`config.mk`:
```
export PLATFORM = ihp-sg13g2
export DESIGN_NAME = piece_spawn_hold
export DESIGN_NICKNAME = d
export VERILOG_FILES = /design/src/rtl/piece_spawn_hold.sv
export SDC_FILE = /design/constraint.sdc
export NUM_CORES = 1
export LEC_CHECK = 0
export BUFFER_PORTS_ARGS = -buffer_cell sg13g2_buf_2
export CAP_MARGIN = 20
export CORE_MARGIN = 20
export CORE_UTILIZATION = 48
export DETAILED_ROUTE_END_ITERATION = 7
export HOLD_SLACK_MARGIN = 0.05
export PLACE_DENSITY = 0.72
export SLEW_MARGIN = 20
export SYNTH_ARGS = -nofsm -noshare
export SYNTH_HDL_FRONTEND = slang
export SYNTH_SLANG_ARGS = --single-unit
```
`constraint.sdc`:
```
create_clock -name clk -period 1.3 [get_ports clk]
set_input_delay 0.195 -clock clk [delete_from_list [all_inputs] [get_ports clk]]
set_output_delay 0.195 -clock clk [all_outputs]
set_load 0.005 [all_outputs]
```
`src/rtl/piece_spawn_hold.sv`:
```
// Spawn/hold controller between the seven-bag next-piece queue and the game FSM.
// Ports: clk/rst_l; game_clear, spawn_req, hold_req, queue_head in; pieces_remove,
//   spawn_valid, spawn_type, hold_type, hold_used, busy, queue_stall out (all registered).

package piece_spawn_hold_pkg;
  typedef enum logic [2:0] {
    BLANK  = 3'd0,
    TILE_I = 3'd1,
    TILE_O = 3'd2,
    TILE_T = 3'd3,
    TILE_S = 3'd4,
    TILE_Z = 3'd5,
    TILE_J = 3'd6,
    TILE_L = 3'd7
  } tile_type_t;
endpackage

module piece_spawn_hold
  import piece_spawn_hold_pkg::*;
#(
  parameter int HOLD_EN    = 1,
  parameter int WAIT_LIMIT = 16
) (
  input  logic       clk,
  input  logic       rst_l,
  input  logic       game_clear,
  input  logic       spawn_req,
  input  logic       hold_req,
  input  tile_type_t queue_head,
  output logic       pieces_remove,
  output logic       spawn_valid,
  output tile_type_t spawn_type,
  output tile_type_t hold_type,
  output logic       hold_used,
  output logic       busy,
  output logic       queue_stall
);

  localparam int CW = $clog2(WAIT_LIMIT + 1);
  localparam bit HOLD_ON = (HOLD_EN != 0);

  typedef enum logic [2:0] {
    S_IDLE,
    S_WAIT_Q,
    S_DRAW,
    S_SWAP,
    S_ACTIVE
  } state_t;

  state_t        state;
  logic [CW-1:0] wait_cnt;

  logic head_ok;
  logic hold_ok;

  assign head_ok = (queue_head != BLANK);
  assign hold_ok = HOLD_ON && hold_req && !hold_used;

  always_ff @(posedge clk or negedge rst_l) begin
    if (!rst_l) begin
      state         <= S_IDLE;
      spawn_type    <= BLANK;
      hold_type     <= BLANK;
      hold_used     <= 1'b0;
      pieces_remove <= 1'b0;
      spawn_valid   <= 1'b0;
      busy          <= 1'b0;
      queue_stall   <= 1'b0;
      wait_cnt      <= '0;
    end else begin
      // Pulses are single-cycle: only the branches entering DRAW/SWAP raise them.
      pieces_remove <= 1'b0;
      spawn_valid   <= 1'b0;
      if (game_clear) begin
        state       <= S_IDLE;
        spawn_type  <= BLANK;
        hold_type   <= BLANK;
        hold_used   <= 1'b0;
        busy        <= 1'b0;
        queue_stall <= 1'b0;
        wait_cnt    <= '0;
      end else begin
        case (state)
          S_IDLE, S_ACTIVE: begin
            if (spawn_req) begin
              // A fresh drop re-arms hold; a simultaneous hold_req is dropped.
              hold_used <= 1'b0;
              busy      <= 1'b1;
              if (head_ok) begin
                spawn_type    <= queue_head;
                spawn_valid   <= 1'b1;
                pieces_remove <= 1'b1;
                state         <= S_DRAW;
              end else begin
                state <= S_WAIT_Q;
              end
            end else if (state == S_ACTIVE && hold_ok) begin
              hold_used <= 1'b1;
              busy      <= 1'b1;
              if (hold_type == BLANK) begin
                // Empty slot: park the falling piece and draw a new one.
                hold_type <= spawn_type;
                if (head_ok) begin
                  spawn_type    <= queue_head;
                  spawn_valid   <= 1'b1;
                  pieces_remove <= 1'b1;
                  state         <= S_DRAW;
                end else begin
                  state <= S_WAIT_Q;
                end
              end else begin
                // Exchange falling and held piece; queue untouched.
                spawn_type  <= hold_type;
                hold_type   <= spawn_type;
                spawn_valid <= 1'b1;
                state       <= S_SWAP;
              end
            end
          end
          S_WAIT_Q: begin
            if (head_ok) begin
              spawn_type    <= queue_head;
              spawn_valid   <= 1'b1;
              pieces_remove <= 1'b1;
              wait_cnt      <= '0;
              state         <= S_DRAW;
            end else begin
              // Counter saturates; stall flags on the WAIT_LIMIT-th blank cycle.
              if (wait_cnt != CW'(WAIT_LIMIT)) wait_cnt <= wait_cnt + CW'(1);
              if (wait_cnt >= CW'(WAIT_LIMIT - 1)) queue_stall <= 1'b1;
            end
          end
          S_DRAW, S_SWAP: begin
            state <= S_ACTIVE;
            busy  <= 1'b0;
          end
          default: begin
            state <= S_IDLE;
            busy  <= 1'b0;
          end
        endcase
      end
    end
  end

endmodule

```
Yosys cells after proc, flatten, opt, wreduce, memory -nomap -nowiden
Cells that the tools add are included.

word-level totals
  flip-flop bits (word level) = 19
  input port bits = 8
  output and inout port bits = 11
  word-level logic and storage cells = 86

cells by class
  $add $sub $neg = 1
  $lt $le $gt $ge = 1
  eq/ne operators = 10
  mux-type cells = 43
  reduce and logical (&&, ||, !) cells = 22

operators with widths
  operator               number
  $mux W3                14
  $mux W5                4
  $mux W1                19
  $reduce_bool A3 Y1     4
  $reduce_and A2 Y1      5
  $pmux W3 S3            1
  $reduce_bool A2 Y1     4
  $eq A3 B2 Y1 const B   2
  $logic_not A3 Y1       2
  $ne A2 B2 Y1 const B   3
  $pmux W1 S2            3
  $pmux W3 S2            1
  $reduce_and A3 Y1      2
  $add A5 B1 Y5 const B  1
  $ge A5 B4 Y1 const B   1
  $ne A5 B5 Y1 const B   1
  $ne A4 B4 Y1 const B   1
  $reduce_or A2 Y1       2
  $eq A3 B1 Y1 const B   1
  $eq A3 B3 Y1 const B   1
  $ne A3 B3 Y1 const B   1
  $logic_and A1 B1 Y1    2
  $mux W2                1
  $logic_not A1 Y1       1

Depth between registers and ports, before layout
Gate-level depths: netlist of the first run.

  depth in word-level cells = 7
  gate-level depth with buffers = 5
  gate-level depth less buffers = 4

Least setup slack after synthesis of the first run
No wires, ideal clock.

  kind = register -> register
  from = register state[2]
  to = register hold_type[2]
  library setup time = 0.123 ns
  arrival time = 0.887 ns
  data required time = 1.177 ns
  slack = 0.289 ns
  stages on the path, launching flop included = 6
  path buffers = 1
  period minus slack after synthesis = 1.011 ns
  path through = dfrbpq_1 buf_16 nand3b_1 nand3b_1 mux2_1 nor2_2

between the ends
  longest elaborated chain between the ends = 4
  elaborated cells between the ends (all ways) = 7
  those cells by class = 1 x eq/ne; 6 x reduce/logical

ends and longest elaborated chain
  element                                                         RTL line  source
  start, declared                                                 50        state_t state;
  start signal, assigned                                          61        state <= S_IDLE;
  start signal, assigned                                          75        state <= S_IDLE;
  start signal, assigned                                          93        state <= S_DRAW;
  $eq A3 B3 Y1 / $logic_not A3 Y1 (equally long branches)         83, 97
  $reduce_or A2 Y1 / $logic_and A1 B1 Y1 (equally long branches)  83, 97
  $reduce_bool A2 Y1 (no source line)                             n/a
  $reduce_and A3 Y1 (no source line) (*)                          n/a
  end signal, assigned                                            102       hold_type <= spawn_type;
  end signal, assigned                                            114       hold_type <= spawn_type;
  end, declared                                                   33        output tile_type_t hold_type,

Mark *: on every way between the ends. The rest lies on a longest branch, timed or not.
A chain may end at the register's enable or synchronous reset.

Worst setup path in the final report of the first run
  from = register state[1]
  to = register wait_cnt[0]

between the ends
  longest elaborated chain between the ends = 3

ends and longest elaborated chain
  element                              RTL line  source
  $eq A3 B1 Y1                         83        case (state)
  $reduce_bool A2 Y1 (no source line)  n/a
  $reduce_and A2 Y1 (no source line)   n/a
  end signal, assigned                 129       if (wait_cnt != CW'(WAIT_LIMIT)) wait_cnt <= wait_cnt + CW'(1);
  end, declared                        51        logic [CW-1:0] wait_cnt;

Every way passes these cells.

==> qor.csv, run 1 <==
stage,metric,value,unit
timing,unrepaired_setup_endpoints_after_global_routing,no,
grt,globalRouteOverflowTotal,0,
grt,pin_count_of_the_biggest_net_entering_global_routing,9,
logic_synthesis,ys_types,25,
timing,setup_tns_after_final_layout,0,ns
final_layout,synthToLayoutAreaGrowth,9.863,%
critical_path,slowest_delay,0.24,ns
power_and_ir_drop,irDropWorstVdd,3.489,mV
place,gp_routability_congestion,0.4884,
clock_network,postCtsSetupRepairBufs,0,
drt,route.final.wire_length,3764,um
clock_network,numCtsBuffers,5,
timing,min_period_over_period,81.62,%
clock_network,clock-root-buffer,buf_2,
clock_network,tritoncts,done,
logic_synthesis,synthTopCellsByCount,"a21oi_1, dfrbpq_1, o21ai_1, inv_1, nand2_1",
drt,via_count,996,
logic_synthesis,yosys_warnings,1,
clock_network,cts-resized-gates,0,
grt,grt_first_pass_wirelength,6192,um
final_layout,final_net_count,164,
power_and_ir_drop,p_clk_share,18.1,%
drt,drt_iter0_markers,64,
drt,dr.pass1.iters,4,
critical_path,timing.critical_path.to_type,flop,
logic_synthesis,synth.avg_cell_area,15.52,um^2
floorplan,die-width,104.3,um
timing,skew,0.004879,ns
timing,clock_period_minus_final_worst_setup_slack,1.061,ns
logic_synthesis,netlist_instances,128,
logic_synthesis,synth.net_count,136,
floorplan,die_h,104.3,um
clock_network,cts-hold-fix-buffers,0,
place,dp_slack,0.2127,ns
logic_synthesis,synth_sequential_area_ratio,46.85,%
timing,fmax,942.5,MHz
clock_network,clock_tree.htree_level_count,2,
critical_path,worst_ep_arrival_time,1.12,ns
timing,timing_hold_violations_final,0,
final_layout,n_fill_cell,228,
critical_path,critical_path.cell_chain,nor2_2 > nand3_1 > or3_1 > a21oi_1,
timing,report.final.slew_viol_count,0,
floorplan,floorplan.io_pins,19,
logic_synthesis,synth.area.top_cells,"dfrbpq_1, a21oi_1, o21ai_1",
worst_hold_path,min_path_type,input port to flop,
clock_network,numClockSinks,19,
drt,wl_metal3,1613,um
logic_synthesis,synth_top_cell_by_area,dfrbpq_1,
drt,routed_wire_length_per_instance,24.28,um
critical_path,regToRegSetupSlack,0.24,ns
drt,routed-wl-metal4,109,um
floorplan,tap-cell-count,0,
place,final_hpwl_dp,2896,um
grt,grt_use_total,5.239,%
logic_synthesis,synth_top_area_share,46.85,%
timing,max_fanout_violation_count,0,
critical_path,worstPathRequired,1.36,ns
timing,worst_slack,0.2390,ns
grt,grt_antenna_before_repair,0,
timing,worstMarginPinSlew,0.2973,ns
clock_network,cts.path.max_buffers,2,
final_layout,antenna-diode-count,0,
drt,detail_route.drc_violations,0,
final_layout,drive_gt1_share,16.77,%
logic_synthesis,synth-seq-cells,19,
critical_path,critPathSlowestCell,dfrbpq_1,
place,port_buffers,18,
critical_path,criticalPathCategory,flop to flop,
power_and_ir_drop,power_report.internal_total,936.4,uW
timing,setup_violations,0,
floorplan,std_cell_rows,16,
drt,drt-vias-per-instance,6.426,
power_and_ir_drop,switching_power,201.9,uW
floorplan,initial_utilization,51.46,%
critical_path,critical_path_startpoint_category,flop,
power_and_ir_drop,swShare,17.74,%
power_and_ir_drop,power_leakage,0.1118,uW
clock_network,insertion_delay,0.19,ns
logic_synthesis,dominantRegCellSynth,dfrbpq_1,
logic_synthesis,synth_area,0.001987,mm^2
floorplan,die_area,0.01089,mm^2
power_and_ir_drop,totalPowerFinal,1138,uW
power_and_ir_drop,power.share.combinational,9.4,%
grt,number_of_global_route_vias_before_repair,1016,
job,cap_viol_max_count,0,
floorplan,core_area,0.003861,mm^2
run_status,run_status,"finished, final reports clean",
drt,antenna_violating_nets_post_route,0,
critical_path,critPathMaxFanout,7,
power_and_ir_drop,power.density_cell_area,521.5,mW/mm^2
timing,max_slew_headroom_at_the_worst_pin,88.14,%
clock_network,clkSlewWorstSetupHoldPaths,0.06,ns
drt,metal2_length,2042,um
power_and_ir_drop,power_frac_seq,72.5,%
stage by stage:
stage	instances	util, %	hold WS [ns]	instance area, um^2
2_1_floorplan	128	-	0.2920	1987
3_3_place_gp	149	55.22	0.2990	2132
3_5_place_dp	149	55.22	0.3124	2132
4_1_cts	155	56.53	0.1753	2183
5_1_grt	155	56.53	0.1725	2183
6_report	155	56.53	0.1795	2183
routing by layer:
metal   GRT usage, %  vias to the layer above  share of wire [%]
Metal1             -                      527                  -
Metal2         13.94                      449                 54
Metal3         7.736                       20                 43
Metal4        0.1358                        0                2.9
Metal5             0                        -                  0
cells by family after synthesis:
| logic type | Yosys count | share of synthesized area, % |
|---|---|---|
| mux | 1 | 0.9133 |
| buf+inv | 14 | 6.393 |
| compound gates | 39 | 19.09 |
| flops | 19 | 46.85 |
| simple gates | 55 | 26.76 |
flip-flops by register name, summed over array words and instances (netlist names):
signal         cells
spawn_type         3
hold_type          3
busy               1
pieces_remove      1
hold_used          1
queue_stall        1
wait_cnt           5
spawn_valid        1
state              3
layout by cell type (no fill, tap or decap), drive strengths merged:
master and instances:
nand4 5, a22oi 1, nand2 7, a21oi 19, mux2 1, buf 32
nand3 6, nand2b 2, inv 9, or2 3, o21ai 13, a221oi 1
nor2 8, nand3b 3, a21o 5, nor3 3, nor4 6, and2 3
or3 4, nor2b 5, dfrbpq 19
area by class of cell:
| cell class | count | area (um^2) | share of cell area, % |
|---|---|---|---|
| timing repair buffer | 27 | 228.6 | 10.47 |
| sequential | 19 | 930.8 | 42.64 |
| clock buffer | 5 | 45.36 | 2.078 |
| clock inverter | 1 | 5.443 | 0.2494 |
| inverter | 8 | 43.55 | 1.995 |
| multi-input combinational | 95 | 929.0 | 42.56 |
worst paths after layout:
check	start	to	cells after the start
hold / removal	game_clear	state[2]$_DFFE_PN0P_	2
setup / recovery	state[1]$_DFFE_PN0P_	wait_cnt[0]$_DFFE_PN0P_	4
min in group asynchronous	rst_l	wait_cnt[2]$_DFFE_PN0P_	1
setup reg to reg	state[1]$_DFFE_PN0P_	wait_cnt[0]$_DFFE_PN0P_	4
hold reg to reg	hold_used$_DFFE_PN0P_	hold_used$_DFFE_PN0P_	2
max in group asynchronous	rst_l	pieces_remove$_DFF_PN0_	2
power groups by stage:
stage	clock [uW]	combinational, uW	sequential (uW)
floorplan	0	64.2	838
global placement	0	104	838
detailed placement	0	108	839
CTS	210	108	826
global route	235	121	826
finish	206	106	826
critical path, delay by kind of cell (launching register included):
kind               cells  cell delay, ns
and+or+nand+nor        3            0.61
AOI/OAI and AO/OA      1            0.09
DFF                    1            0.24
No activity file was read; power rests on OpenSTA's default activity.
==> run 2, diff against run 1 <==
==> constraint.sdc (replaced) <==
create_clock -name clk -period 1.02 [get_ports clk]
set_input_delay 0.153 -clock clk [delete_from_list [all_inputs] [get_ports clk]]
set_output_delay 0.153 -clock clk [all_outputs]
set_load 0.005 [all_outputs]
==> run 2 against run 1 <==
  * Die area is the same
  * Clock-buffer cell count is the same
  * Critical path depth is the same
  * Flip-flop and latch count is the same
  * Sequential share of layout area shrank 1.4 points
  * Global-route usage shrank 0.058 points
  * Cell area grew 3.7%
  * Clock skew grew 0.012 ns
  * Core utilization grew 2.1 points
  * Hold slack lost 0.0057 ns
  * Non-clock buffer count grew 8
==> qor.csv, run 2 (synthesized netlist as in run 1, its figures left out) <==
stage,metric,value,unit,change
clock_network,tritoncts,done,,
clock_network,clkSlewWorstSetupHoldPaths,0.06,ns,about the same
final_layout,largest_reg_flops,5,,unchanged
clock_network,clock_tree.htree_level_count,2,,unchanged
timing,setup_violations,0,,unchanged
grt,grt_first_pass_wirelength,6098,um,-1.5%
drt,routed_wire_length_per_instance,23.21,um,-4.4%
floorplan,die-width,104.3,um,unchanged
critical_path,critPathSlowestCell,nand3b_1,,
grt,grt_antenna_before_repair,0,,unchanged
clock_network,cts.path.max_buffers,2,,unchanged
power_and_ir_drop,switching_power,264.2,uW,+31%
final_layout,max_flop_register,wait_cnt,,
place,gp_routability_congestion,0.4840,,-0.90%
drt,route.final.wire_length,3783,um,+0.50%
critical_path,timing.critical_path.max_delay_family,simple AND/OR/NAND/NOR gates,,
place,port_buffers,18,,unchanged
power_and_ir_drop,power.share.combinational,9.9,%,+0.5 points
final_layout,most_common_cell_after_layout_fill_and_taps_aside,buf_2,,
power_and_ir_drop,p_clk_share,18.3,%,+0.2 points
critical_path,worstPathRequired,1.10,ns,-0.26 ns
final_layout,drive_gt1_share,19.63,%,+2.9 points
clock_network,numCtsBuffers,5,,unchanged
timing,report.final.slew_viol_count,0,,unchanged
power_and_ir_drop,power_leakage,0.1097,uW,-1.8%
grt,pin_count_of_the_biggest_net_entering_global_routing,9,,unchanged
power_and_ir_drop,totalPowerFinal,1464,uW,+29%
power_and_ir_drop,swShare,18.05,%,+0.31 points
critical_path,slowest_delay,0.25,ns,about the same
critical_path,critical_path_startpoint_category,flop,,
timing,worstMarginPinSlew,0.2927,ns,-0.004658 ns
worst_hold_path,min_path_type,input port to async pin,,
floorplan,die_h,104.3,um,unchanged
grt,number_of_global_route_vias_before_repair,997,,-1.9%
drt,detail_route.drc_violations,0,,unchanged
floorplan,core_area,0.003861,mm^2,unchanged
timing,clock_period_minus_final_worst_setup_slack,0.9686,ns,-0.09247 ns
floorplan,initial_utilization,51.46,%,unchanged
run_status,run_status,"finished, final reports clean",,
power_and_ir_drop,irDropWorstVdd,4.183,mV,+20%
floorplan,floorplan.io_pins,19,,unchanged
timing,max_fanout_violation_count,0,,unchanged
floorplan,tap-cell-count,0,,unchanged
power_and_ir_drop,power.density_cell_area,646.6,mW/mm^2,+24%
timing,timing_hold_violations_final,0,,unchanged
drt,drt_iter0_markers,87,,+36%
critical_path,criticalPathCategory,flop to flop,,
timing,min_period_over_period,94.96,%,+13 points
drt,wl_metal3,1701,um,+5.5%
clock_network,numClockSinks,19,,unchanged
drt,via_count,1040,,+4.4%
final_layout,synthToLayoutAreaGrowth,13.97,%,
clock_network,clock-root-buffer,buf_2,,
place,placement.cell_area,0.002156,mm^2,+1.1%
timing,fmax,1032,MHz,+9.5%
critical_path,regToRegSetupSlack,0.05,ns,-0.19 ns
power_and_ir_drop,power_frac_seq,71.8,%,-0.7 points
critical_path,timing.critical_path.to_type,flop,,
place,final_hpwl_dp,2942,um,+1.6%
timing,unrepaired_setup_endpoints_after_global_routing,yes,,
critical_path,timing.critical_path.mode_cell,nand3b_1,,
grt,grt_use_total,5.181,%,-0.058 points
clock_network,insertion_delay,0.20,ns,about the same
timing,setup_tns_after_final_layout,0,ns,unchanged
place,placed_cells,152,,+2.0%
power_and_ir_drop,power_report.internal_total,1200,uW,+28%
floorplan,std_cell_rows,16,,unchanged
floorplan,die_area,0.01089,mm^2,unchanged
critical_path,worst_ep_arrival_time,1.04,ns,-0.08 ns
critical_path,worst_reg2reg_path_length_in_cells,4,,unchanged
critical_path,worst_r2r_endpoint,hold_type[2]$_DFFE_PN0P_,,
critical_path,critical_path.cell_chain,nand3b_1 > nand3b_1 > mux2_1 > nor2_2,,
drt,dr.pass1.iters,4,,unchanged
timing,max_slew_headroom_at_the_worst_pin,88.33,%,+0.19 points
drt,metal2_length,1952,um,-4.4%
drt,drt-vias-per-instance,6.380,,-0.71%
critical_path,critPathMaxFanout,6,,-1
critical_path,crit-reg2reg-launch,hold_used$_DFFE_PN0P_,,
drt,routed-wl-metal4,122,um,+12%
critical_path,bufs_and_invs_on_worst_path,0,,unchanged
final_layout,final_cell_area,0.002264,mm^2,+3.7%
grt,globalRouteOverflowTotal,0,,unchanged
timing,skew,0.01727,ns,+0.01239 ns
timing,worst_slack,0.05142,ns,-0.1875 ns
drt,antenna_violating_nets_post_route,0,,unchanged
final_layout,antenna-diode-count,0,,unchanged
final_layout,finalNonFillerCells,163,,+5.2%
place,dp_slack,0.02616,ns,-0.1866 ns
final_layout,final_net_count,172,,+4.9%
final_layout,layout_common_cells,"buf_2, a21oi_1, dfrbpq_1, buf_1, o21ai_1",,
job,cap_viol_max_count,0,,unchanged
==> run 2: changes by cell type in the layout (fill, tap and decap cells not counted) <==
| cell | previous run | this run |
|---|---|---|
| a21oi_1 | 19 | 18 |
| a21oi_2 | 0 | 1 |
| buf_1 | 9 | 15 |
| buf_2 | 23 | 24 |
| buf_4 | 0 | 1 |
| dfrbpq_1 | 19 | 17 |
| dfrbpq_2 | 0 | 2 |
| nand2b_1 | 2 | 1 |
| nand2b_2 | 0 | 1 |
==> run 2: worst register-to-register path, stage by stage (launching register included) <==
cell and delay [ns]:
dfrbpq_2 0.20, nand3b_1 0.18, nand3b_1 0.25, mux2_1 0.19, nor2_2 0.04
==> run 2: per-layer routing <==
| layer | up-vias | GRT usage [%] | share of wire, % |
|---|---|---|---|
| Metal4 | 2 | 0 | 3.2 |
| Metal2 | 463 | 13.08 | 52 |
| Metal5 | - | 0 | 0.19 |
| Metal3 | 31 | 8.272 | 45 |
| Metal1 | 544 | - | - |
==> run 2: metrics by stage <==
stage / hold WS, ns / util [%]
2_1_floorplan: 0.2500 / -
3_3_place_gp: 0.3158 / 55.83
3_5_place_dp: 0.3174 / 55.83
4_1_cts: 0.1690 / 57.14
5_1_grt: 0.1567 / 58.65
6_report: 0.1738 / 58.65
==> run 2: repair_timing <==
item / CTS / global route
hold buffers: 0 / 0
setup buffers: 0 / 5
resized for setup: 0 / 4
endpoints found under the setup margin: 0 / 14
==> run 2: power by group through the flow <==
stage | Sequential, uW | Clock, uW | Combinational, uW
6_report | 1050 | 268 | 145
3_3_place_gp | 1070 | 0 | 137
4_1_cts | 1050 | 276 | 139
5_1_grt | 1050 | 303 | 161
2_1_floorplan | 1070 | 0 | 81.8
3_5_place_dp | 1070 | 0 | 138
==> run 2: layout make-up <==
cell class                 count  area [um^2]
inverter                       8        43.55
clock inverter                 1        5.443
fill                         212         1597
timing repair buffer          35        295.7
clock buffer                   5        45.36
multi-input combinational     95        939.9
sequential                    19        934.4
==> run 2: how the worst max path moves through the flow <==
stage	start	endpoint	slack (ns)	cells past startpoint
detailed placement	state[2]$_DFFE_PN0P_	hold_type[1]$_DFFE_PN0P_	0.03	4
CTS	state[2]$_DFFE_PN0P_	hold_type[2]$_DFFE_PN0P_	0.004	4
global placement	state[2]$_DFFE_PN0P_	hold_type[1]$_DFFE_PN0P_	0.06	4
global route	hold_used$_DFFE_PN0P_	hold_type[0]$_DFFE_PN0P_	-0.01	4
finish	hold_used$_DFFE_PN0P_	hold_type[2]$_DFFE_PN0P_	0.05	4
floorplan	state[2]$_DFFE_PN0P_	hold_type[2]$_DFFE_PN0P_	0.009	5
==> run 3, diff against run 2 <==
--- a/config.mk
+++ b/config.mk
@@ -5,13 +5,14 @@
 export SDC_FILE = /design/constraint.sdc
 export NUM_CORES = 1
 export LEC_CHECK = 0
+export ABC_AREA = 1
 export BUFFER_PORTS_ARGS = -buffer_cell sg13g2_buf_2
 export CAP_MARGIN = 20
 export CORE_MARGIN = 20
 export CORE_UTILIZATION = 48
 export DETAILED_ROUTE_END_ITERATION = 7
 export HOLD_SLACK_MARGIN = 0.05
-export PLACE_DENSITY = 0.72
+export PLACE_DENSITY = 0.73
 export SLEW_MARGIN = 20
 export SYNTH_ARGS = -nofsm -noshare
 export SYNTH_HDL_FRONTEND = slang
==> run 3 against run 2 <==
  * Via count shrank 12%
  * Cell count grew 3.1%
  * Combinational power shrank 8%
  * Synthesized cell count grew 8.6%
  * First-iteration DRC count shrank 36%
==> qor.csv, run 3 <==
stage,metric,value,unit,change
logic_synthesis,synth.avg_cell_area,13.56,um^2,-13%
place,gp_routability_congestion,0.4932,,+1.9%
timing,worstMarginPinSlew,0.2138,ns,-0.07885 ns
timing,setup_violations,0,,unchanged
grt,number_of_global_route_vias_before_repair,912,,-8.5%
floorplan,core_area,0.003538,mm^2,-8.4%
timing,fin_worst_hold_slack,0.2001,ns,+0.02626 ns
logic_synthesis,synthTopCellsByCount,"nand2_1, inv_1, dfrbpq_1, nor2_1",,
timing,min_period_over_period,88.59,%,-6.4 points
drt,dr.pass1.iters,4,,unchanged
floorplan,floorplan.io_pins,19,,unchanged
grt,globalRouteOverflowTotal,0,,unchanged
run_status,run_status,"finished, final reports clean",,
final_layout,most_common_cell_after_layout_fill_and_taps_aside,nand2_1,,
timing,timing_hold_violations_final,0,,unchanged
critical_path,worstPathRequired,1.08,ns,-0.02 ns
critical_path,critical_path_startpoint_category,flop,,
timing,max_slew_headroom_at_the_worst_pin,91.47,%,+3.1 points
final_layout,largest_reg_flops,5,,unchanged
final_layout,drive_gt1_share,23.81,%,+4.2 points
final_layout,antenna-diode-count,0,,unchanged
floorplan,die_h,102.7,um,-1.6%
floorplan,tap-cell-count,0,,unchanged
logic_synthesis,synth-seq-cells,19,,unchanged
drt,route.final.wire_length,3220,um,-15%
logic_synthesis,synth.area.top_cells,"dfrbpq_1, nand2_1, inv_1",,
logic_synthesis,synth.net_count,147,,+8.1%
critical_path,timing.critical_path.to_type,flop,,
timing,fmax,1107,MHz,+7.2%
floorplan,std_cell_rows,15,,-1
clock_network,clock-root-buffer,buf_2,,
grt,grt_use_total,4.517,%,-0.66 points
critical_path,bufs_and_invs_on_worst_path,2,,+2
timing,report.final.slew_viol_count,0,,unchanged
place,placed_cells,161,,+5.9%
floorplan,die-width,102.7,um,-1.6%
power_and_ir_drop,power_leakage,0.09276,uW,-15%
logic_synthesis,synth_sequential_area_ratio,49.37,%,+2.5 points
clock_network,clkSlewWorstSetupHoldPaths,0.06,ns,about the same
critical_path,critPathMaxFanout,7,,+1
worst_hold_path,min_path_type,input port to async pin,,
timing,setup_tns_after_final_layout,0,ns,unchanged
place,port_buffers,18,,unchanged
clock_network,numCtsBuffers,5,,unchanged
logic_synthesis,synth_top_area_share,49.37,%,+2.5 points
logic_synthesis,netlist_instances,139,,+8.6%
final_layout,final_net_count,177,,+2.9%
final_layout,final_cell_area,0.002165,mm^2,-4.4%
timing,max_fanout_violation_count,0,,unchanged
logic_synthesis,ys_types,17,,-32%
logic_synthesis,yosys_warnings,1,,unchanged
logic_synthesis,dominantRegCellSynth,dfrbpq_1,,
clock_network,insertion_delay,0.19,ns,about the same
drt,detail_route.drc_violations,0,,unchanged
critical_path,slowest_delay,0.20,ns,-0.05 ns
logic_synthesis,synth_area,0.001885,mm^2,-5.1%
critical_path,worst_ep_arrival_time,0.97,ns,-0.07 ns
power_and_ir_drop,power.density_cell_area,671.7,mW/mm^2,+3.9%
logic_synthesis,synth_top_cell_by_area,dfrbpq_1,,
critical_path,timing.critical_path.max_delay_family,simple AND/OR/NAND/NOR gates,,
power_and_ir_drop,totalPowerFinal,1454,uW,-0.69%
job,cap_viol_max_count,0,,unchanged
timing,skew,0.007139,ns,-0.01013 ns
clock_network,cts-hold-fix-buffers,0,,unchanged
grt,grt_antenna_before_repair,0,,unchanged
drt,drt_iter0_markers,56,,-36%
clock_network,clock_tree.htree_level_count,2,,unchanged
place,final_hpwl_dp,2647,um,-10%
drt,via_count,920,,-12%
floorplan,die_area,0.01054,mm^2,-3.2%
critical_path,criticalPathCategory,flop to flop,,
drt,drt-vias-per-instance,5.476,,-14%
final_layout,finalNonFillerCells,168,,+3.1%
clock_network,cts.path.max_buffers,2,,unchanged
critical_path,critPathSlowestCell,dfrbpq_1,,
logic_synthesis,synth_most_common_cell,nand2_1,,
drt,antenna_violating_nets_post_route,0,,unchanged
drt,routed_wire_length_per_instance,19.17,um,-17%
final_layout,max_flop_register,wait_cnt,,
grt,grt_first_pass_wirelength,5212,um,-15%
place,placement.cell_area,0.002077,mm^2,-3.6%
clock_network,tritoncts,done,,
grt,pin_count_of_the_biggest_net_entering_global_routing,9,,unchanged
final_layout,layout_common_cells,"nand2_1, buf_2, inv_1, dfrbpq_1, nor2_1",,
final_layout,synthToLayoutAreaGrowth,14.82,%,
power_and_ir_drop,irDropWorstVdd,6.482,mV,+55%
critical_path,critical_path.cell_chain,inv_1 > nand3_1 > inv_1 > nor2_2 > nor2_2 > nand2_1 > o21ai_1,,
floorplan,initial_utilization,53.28,%,+1.8 points
clock_network,numClockSinks,19,,unchanged
timing,clock_period_minus_final_worst_setup_slack,0.9036,ns,-0.06501 ns
==> run 3: routing by layer <==
layer | wire length, um | vias to the layer above | GRT usage [%] | part of all wire, %
Metal3 | 1455 | 14 | 7.593 | 45
Metal5 | 0 | - | 0 | 0
Metal2 | 1714 | 399 | 10.88 | 53
Metal1 | - | 507 | - | -
Metal4 | 50 | 0 | 0 | 1.6
==> run 3: repair_timing <==
item | 4_1_cts | 5_1_grt
gates resized for setup | 0 | 6
setup buffers | 0 | 1
setup endpoints to repair | 0 | 10
==> run 3: cells by family (layout without fill, tap and decap cells) <==
logic type             count (synthesis)  after routing  synth area share (%)
flip-flops                            19             19                 49.37
AO/OA/AOI/OAI                         16             16                 7.892
buffers and inverters                 24             53                 7.122
AND/OR/NAND/NOR                       78             78                 34.07
XOR/XNOR                               2              2                 1.540
==> run 3: path summary, 6_finish.rpt <==
kind	startpoint	to	slack, ns	cells after the start
min	rst_l	wait_cnt[4]$_DFFE_PN0P_	0.20	1
max reg2reg	state[2]$_DFFE_PN0P_	wait_cnt[3]$_DFFE_PN0P_	0.12	7
min in group clk	spawn_req	hold_type[0]$_DFFE_PN0P_	0.21	4
min reg2reg	busy$_DFFE_PN0P_	busy$_DFFE_PN0P_	0.30	2
max	state[2]$_DFFE_PN0P_	wait_cnt[3]$_DFFE_PN0P_	0.12	7
max in group asynchronous	rst_l	hold_type[1]$_DFFE_PN0P_	0.56	2
==> run 3: final cells by class <==
| class | instances | area, um^2 |
|---|---|---|
| Inverter | 24 | 134.3 |
| Sequential cell | 19 | 930.8 |
| Clock buffer | 5 | 45.36 |
| Fill cell | 204 | 1374 |
| Clock inverter | 1 | 5.443 |
| Timing Repair Buffer | 23 | 201.4 |
| Multi-Input combinational cell | 96 | 847.3 |
==> run 3: power breakdown <==
| group | switching (uW) | total [uW] | internal [uW] |
|---|---|---|---|
| combinational | 81.5 | 134 | 52.0 |
| clock | 157 | 258 | 100 |
| sequential | 16.0 | 1060 | 1050 |
| total | 255 | 1450 | 1200 |
==> run 3: through the flow <==
stage          setup slack [ns]  util, %
3_3_place_gp            0.04425    58.72
4_1_cts                 0.07833    60.15
2_1_floorplan            0.2147        -
3_5_place_dp            0.02683    58.72
5_1_grt              -0.0005119    61.18
6_report                 0.1164    61.18
